===== config.mk =====
export PLATFORM = asap7
export DESIGN_NAME = dmem_responder
export DESIGN_NICKNAME = d
export VERILOG_FILES = /design/src/rtl/dmem_responder_pkg.sv /design/src/rtl/dmem_array.sv /design/src/rtl/dmem_responder.sv
export SDC_FILE = /design/constraint.sdc
export NUM_CORES = 2
export LEC_CHECK = 0
export ABC_AREA = 1
export BUFFER_PORTS_ARGS = -buffer_cell BUFx3_ASAP7_75t_R
export CORE_MARGIN = 1
export CORE_UTILIZATION = 35
export CORNER = TC
export DETAILED_ROUTE_END_ITERATION = 7
export GPL_ROUTABILITY_DRIVEN = 0
export SLEW_MARGIN = 20
export SYNTH_ARGS = -nofsm -noshare
export SYNTH_HDL_FRONTEND = slang
export SYNTH_SLANG_ARGS = --single-unit

===== constraint.sdc =====
# times in ps, capacitances in fF
create_clock -name clk -period 410 [get_ports clk]
set_input_delay 41 -clock clk [delete_from_list [all_inputs] [get_ports clk]]
set_output_delay 41 -clock clk [all_outputs]
set_load 10 [all_outputs]

===== src/rtl/dmem_responder_pkg.sv =====
// Shared definitions for the data-memory responder: state encoding, base address
// and the latched request payload.
package dmem_responder_pkg;

  localparam int unsigned DM_BASE_ADDR = 1024;
  localparam int unsigned DM_WORD_W    = 32;
  localparam int unsigned DM_CNT_W     = 4;

  typedef enum logic [1:0] {
    DM_IDLE = 2'd0,
    DM_BUSY = 2'd1,
    DM_DONE = 2'd2
  } dm_state_e;

  typedef struct packed {
    logic                 store;
    logic                 load;
    logic [DM_WORD_W-1:0] addr;
    logic [DM_WORD_W-1:0] wdata;
  } dm_req_t;

endpackage


===== src/rtl/dmem_array.sv =====
// Synchronous single-port word RAM with registered read-before-write output.
module dmem_array
  import dmem_responder_pkg::*;
#(
  parameter int unsigned DEPTH_WORDS = 64
) (
  input  logic                           clk,
  input  logic                           we,
  input  logic [$clog2(DEPTH_WORDS)-1:0] idx,
  input  logic [DM_WORD_W-1:0]           din,
  output logic [DM_WORD_W-1:0]           dout
);

  logic [DM_WORD_W-1:0] mem [DEPTH_WORDS];

  always_ff @(posedge clk) begin
    if (we) mem[idx] <= din;
    dout <= mem[idx];
  end

endmodule


===== src/rtl/dmem_responder.sv =====
// Data-memory responder: services each MEM-stage access after a fixed number of
// wait states, freezing the upstream pipeline until the one-cycle ready pulse.
module dmem_responder
  import dmem_responder_pkg::*;
#(
  parameter int unsigned WAIT_CYCLES = 3,
  parameter int unsigned DEPTH_WORDS = 64,
  parameter int unsigned BASE_ADDR   = DM_BASE_ADDR
) (
  input  logic                 clk,
  input  logic                 rst,
  input  logic                 mem_r_en,
  input  logic                 mem_w_en,
  input  logic [DM_WORD_W-1:0] addr,
  input  logic [DM_WORD_W-1:0] wdata,
  output logic [DM_WORD_W-1:0] rdata,
  output logic                 ready,
  output logic                 freeze
);

  localparam int unsigned IDX_W = $clog2(DEPTH_WORDS);
  localparam logic [DM_CNT_W-1:0] CNT_INIT = DM_CNT_W'(WAIT_CYCLES);

  dm_state_e            state_q, state_d;
  logic                 accept, access;
  logic [DM_CNT_W-1:0]  cnt_q;
  dm_req_t              req_q;
  logic [DM_WORD_W-1:0] addr_sel, offset;
  logic [IDX_W-1:0]     idx;
  logic [DM_WORD_W-1:0] arr_dout;
  logic                 arr_we;

  // State register
  always_ff @(posedge clk or posedge rst) begin
    if (rst) state_q <= DM_IDLE;
    else     state_q <= state_d;
  end

  // Next state and access strobes
  always_comb begin
    state_d = state_q;
    accept  = 1'b0;
    access  = 1'b0;
    case (state_q)
      DM_IDLE: begin
        if (mem_r_en || mem_w_en) begin
          accept  = 1'b1;
          state_d = DM_BUSY;
        end
      end
      DM_BUSY: begin
        if (cnt_q == '0) begin
          access  = 1'b1;
          state_d = DM_DONE;
        end
      end
      DM_DONE: state_d = DM_IDLE;
      default: state_d = DM_IDLE;
    endcase
  end

  // Present the incoming address while idle so the RAM output is ready by the access edge
  assign addr_sel = (state_q == DM_IDLE) ? addr : req_q.addr;
  assign offset   = addr_sel - DM_WORD_W'(BASE_ADDR);
  assign idx      = IDX_W'(offset >> 2);
  assign arr_we   = access & req_q.store;

  // Request latch, wait counter, load data and completion pulse
  always_ff @(posedge clk or posedge rst) begin
    if (rst) begin
      req_q <= '0;
      cnt_q <= '0;
      rdata <= '0;
      ready <= 1'b0;
    end else begin
      ready <= access;
      if (accept) begin
        req_q <= '{store: mem_w_en, load: mem_r_en, addr: addr, wdata: wdata};
        cnt_q <= CNT_INIT;
      end else if (state_q == DM_BUSY && cnt_q != '0) begin
        cnt_q <= cnt_q - DM_CNT_W'(1);
      end
      if (access && req_q.load) rdata <= arr_dout;
    end
  end

  assign freeze = (mem_r_en | mem_w_en) & ~ready;

  dmem_array #(
    .DEPTH_WORDS(DEPTH_WORDS)
  ) u_array (
    .clk (clk),
    .we  (arr_we),
    .idx (idx),
    .din (req_q.wdata),
    .dout(arr_dout)
  );

endmodule

==> reports/qor.csv <==
stage,metric,value,unit
floorplan,initial standard-cell utilization of the core,0.351,
floorplan,FP Rows,247,
timing,number of hold-slack violations in the final timing report,0,
worst_setup_path,endpoint kind of the worst setup timing path,flop,
cts,insertion delay to the later sink of the worst-skew pair,135,ps
final_layout,share of cells above drive strength 1,0.177,
route,number of iterations in the first detailed-routing pass,6,
timing,final worst path period share,1.09,
worst_setup_path,length in cells of the worst reg-to-reg path,14,
cts,number of levels in the clock H-tree,3,
synthesis,Netlist cell types,27,
final_layout,total number of nets in the final design,12800,
cts,maximum clock path buffer count,4,
cts,clk slew on worst S/H paths,19,ps
global_routing,global route total overflow,0,
cts,clock root buffer,BUFx16f,
route,sum of routed wire segments on M2,19.3,mm
min_path,path class of the lowest-slack min-delay path,in -> reg,
cts,TritonCTS clock tree,done,
worst_setup_path,highest-delay cell along the critical path,DFFASRHQNx1,
synthesis,post-synth top area share,0.388,
timing,least setup slack across all paths after layout,-36.2,ps
route,total number of vias,116000,
synthesis,cell type with the largest total area after synthesis,DFFHQNx1,
route,drt drc,0,
worst_setup_path,Reg2Reg Capture Point,u_array.dout[17],
place,HPWL after detailed placement,33.2,mm
cts,# clock sinks,2159,
floorplan,die span in x,68.8,um
final_layout,count of filler cells inserted in the layout,20800,
power,cell leakage power,1800,nW
route,First DRT Iteration DRCs,2341,
final_layout,final standard cell utilization of the core,0.406,
route,Routed WL per cell,3.68,um
worst_setup_path,signal arrival time at the worst endpoint,554,ps
timing,count of final max-slew check failures,0,
min_path,Hold EP,req_q[3],
min_path,hold-critical path depth,7,
final_layout,area of combinational cells with multiple inputs,836,um^2
route,vias per std cell,8.56,
global_routing,pin count of the biggest net entering global routing,72,
power,"sum of internal, switching and leakage power",38.4,mW
timing,actual transition at the worst max-transition pin,240,ps
synthesis,average instance area after synthesis,0.130,um^2
worst_setup_path,flop2flop setup slack,-36,ps
min_path,worst min-delay path startpoint,wdata[3],
final_layout,Area Growth Syn to Fin,15.7,%
synthesis,Synth warnings,1,
worst_setup_path,stage delay of the slowest cell on the critical path,63,ps
outcome,violations in the final reports,negative setup slack,
power,maximum vdd drop,8630,uV
floorplan,height of the die,68.8,um
worst_setup_path,worst-path cell chain,BUFx3 > NAND2x2 > INVx4 > NOR2x1 > AOI21x1 > BUFx6f > BUFx12f > BUFx10 > BUFx3 > AOI21x1 > OAI21x1 > NAND2x1 > NOR2x1 > NAND2x1,
synthesis,cell area after synthesis,1560,um^2
synthesis,adder-cell area share of the yosys netlist,0,
floorplan,Die Outline Area,4740,um^2
global_routing,first-pass GRT wire length,68.0,mm
synthesis,"post-synthesis share of cell area spent on and, or, nand and nor gates",0.191,
route,M4 Wirelength,6.28,mm
synthesis,area fraction in compound gates after synthesis,0.337,
worst_setup_path,required time of the critical path,517,ps
route,Detail Route M3 WL,23.6,mm
timing,clock skew after layout,20.2,ps
timing,setup repair after global routing missed its margin,yes,
synthesis,Seq cells post-synth,2159,
global_routing,Total Routing Usage GR,0.121,
run,max-cap violation count,0,
outcome,outcome,"finished, violations left",
worst_setup_path,path type of the worst setup path,reg -> reg,
worst_setup_path,critical path launch point type,flop,
synthesis,share of the yosys chip area belonging to registers,0.407,
global_routing,number of global-route vias before repair,95800,
worst_setup_path,origin of the critical flop-to-flop path,state_q[0],
floorplan,Top Ports,102,
place,Port-buffer cells,75,
timing,Worst slew margin,0.249,
worst_setup_path,biggest fanout along the worst timing path,17,
route,total wirelength of the detailed-routed design,50.0,mm
cts,total CTS buffers,124,
synthesis,main combinational cell family by area after synthesis,compound AO/OA/AOI/OAI gates,
route,Post-DRT Antenna Nets,0,
timing,post-layout min period,446,ps
power,Pwr per Cell Area,21200,nW/um^2
synthesis,Mapped Cells,12000,
final_layout,FF+latch area,636,um^2
final_layout,number of diodes,0,
timing,Max Clk Rate,2.24,GHz
synthesis,xor/xnor cell area share of the yosys netlist,0,
floorplan,Core Footprint,4450,um^2
timing,final number of setup-violating endpoints,1325,
synthesis,leading post-synthesis cells by cell area,"DFFHQNx1 (39%), OAI21x1 (17%), NOR2x1 (17%)",
cells by family (layout without fill, tap and decap cells):
family	count (synthesis)	count (layout)
buffers and inverters	1402	2199
other	1	79
DFF	2159	2159
AOI/OAI and AO/OA	5056	5056
and+or+nand+nor	3372	3372
placed cells by master, fill, tap and decap left out, types with 4 or more instances in the layout:
cell type | synthesis | layout
NOR2x1 | 2955 | 2818
OAI21x1 | 2240 | 2240
AO21x1 | 2148 | 2148
DFFHQNx1 | 2080 | 2080
BUFx3 | 167 | 632
AOI21x1 | 630 | 630
BUFx6f | 12 | 527
NAND2x1 | 316 | 286
BUFx2 | 980 | 268
BUFx12f | 0 | 217
INVx1 | 197 | 193
NOR2x2 | 33 | 170
BUFx24 | 0 | 128
BUFx4f | 9 | 83
DFFASRHQNx1 | 79 | 79
TIEHIx1 | 1 | 79
BUFx10 | 0 | 58
NAND2x2 | 18 | 48
OA21x2 | 38 | 38
BUFx16f | 0 | 27
INVx3 | 3 | 18
AND4x1 | 17 | 17
BUFx4 | 16 | 14
NOR3x1 | 8 | 8
AND3x4 | 0 | 7
INVx5 | 0 | 7
AND3x1 | 14 | 6
INVx4 | 3 | 5
INVx6 | 0 | 5
BUFx8 | 0 | 5
INVx8 | 0 | 4
cell usage after synthesis:
| library cell | number |
|---|---|
| OA21x2 | 38 |
| NAND3x1 | 4 |
| DFFHQNx1 | 2080 |
| TIEHIx1 | 1 |
| OR3x1 | 3 |
| DFFASRHQNx1 | 79 |
| BUFx5 | 10 |
| NOR3x1 | 8 |
| NOR2x1 | 2955 |
| OAI21x1 | 2240 |
| INVx4 | 3 |
| BUFx3 | 167 |
| BUFx4f | 9 |
| INVx2 | 5 |
| AO21x1 | 2148 |
| NAND2x1 | 316 |
| NAND2x2 | 18 |
| BUFx6f | 12 |
| AND4x1 | 17 |
| BUFx2 | 980 |
| NOR2x2 | 33 |
| INVx1 | 197 |
| AND2x2 | 4 |
| BUFx4 | 16 |
| AND3x1 | 14 |
| INVx3 | 3 |
| AOI21x1 | 630 |
how the worst max path moves through the flow:
| stage | startpoint | to | slack (ps) |
|---|---|---|---|
| after floorplan | state_q[1] | u_array.mem[38][10] | 15 |
| after global placement | state_q[0] | u_array.mem[28][16] | -32 |
| after detailed placement | state_q[1] | u_array.dout[17] | -34 |
| after CTS | state_q[0] | u_array.mem[45][6] | -16 |
| after global routing | state_q[0] | u_array.dout[3] | -43 |
| final | state_q[0] | u_array.dout[17] | -36 |
timing repair:
action	4_1_cts	5_1_grt
pin swaps	130	152
endpoints found under the hold margin	125	0
gates resized for setup	575	264
gates cloned	58	28
setup buffers	158	90
hold buffers	254	0
setup endpoints to repair	1711	1851
report_power, final:
group | switching, mW | total (mW) | leakage [nW] | internal (mW)
registers | 1.26 | 10.6 | 457 | 9.34
clock network | 2.37 | 5.95 | 108 | 3.57
logic | 13.6 | 21.9 | 1230 | 8.23
total | 17.3 | 38.4 | 1800 | 21.1
layout make-up:
class	count	share of cell area
clock buffer	194	0.0362
clock inverter	30	0.00188
inverter	208	0.00563
multi-input combinational	8428	0.462
sequential	2159	0.352
tap	743	0.0120
tie	79	0.00191
timing repair buffer	1765	0.128
timing repair inverter	2	0.000105
per-stage QoR:
stage	cell area [um^2]	instances	hold WS (ps)	setup TNS (ps)	setup slack, ps
finish	1810	13600	29.5	-14260	-36.2
global route	1810	13600	19.5	-24603	-43.0
CTS	1780	13500	0.841	-4650	-16.2
detailed placement	1640	12800	62.8	-9896	-33.7
global placement	1640	12800	62.5	-9188	-32.3
floorplan	1570	12100	48.9	0	15.3
routing by layer:
layer  vias up  GRT usage  part of all wire
M3        7362      0.241              0.47
M7           -   0.000719           0.00028
M1       41300          -                 -
M4         472     0.0388              0.13
M5          12     0.0116             0.016
M6           2  0.0000260           0.00040
M2       67300      0.297              0.39
sequential cells by signal, indices dropped and copies added (netlist names):
signal and flops:
cnt_q 4, state_q 2, u_array.mem 2048, u_array.dout 32, rdata 32, req_q 40
ready 1
critical path, delay by kind of cell, from the launching register on:
family                 cells  cell delay [ps]
AOI/OAI and AO/OA          3               54
DFF                        1               63
buffers and inverters      6              171
and+or+nand+nor            5               96
Power figures use the tool's default switching activity.
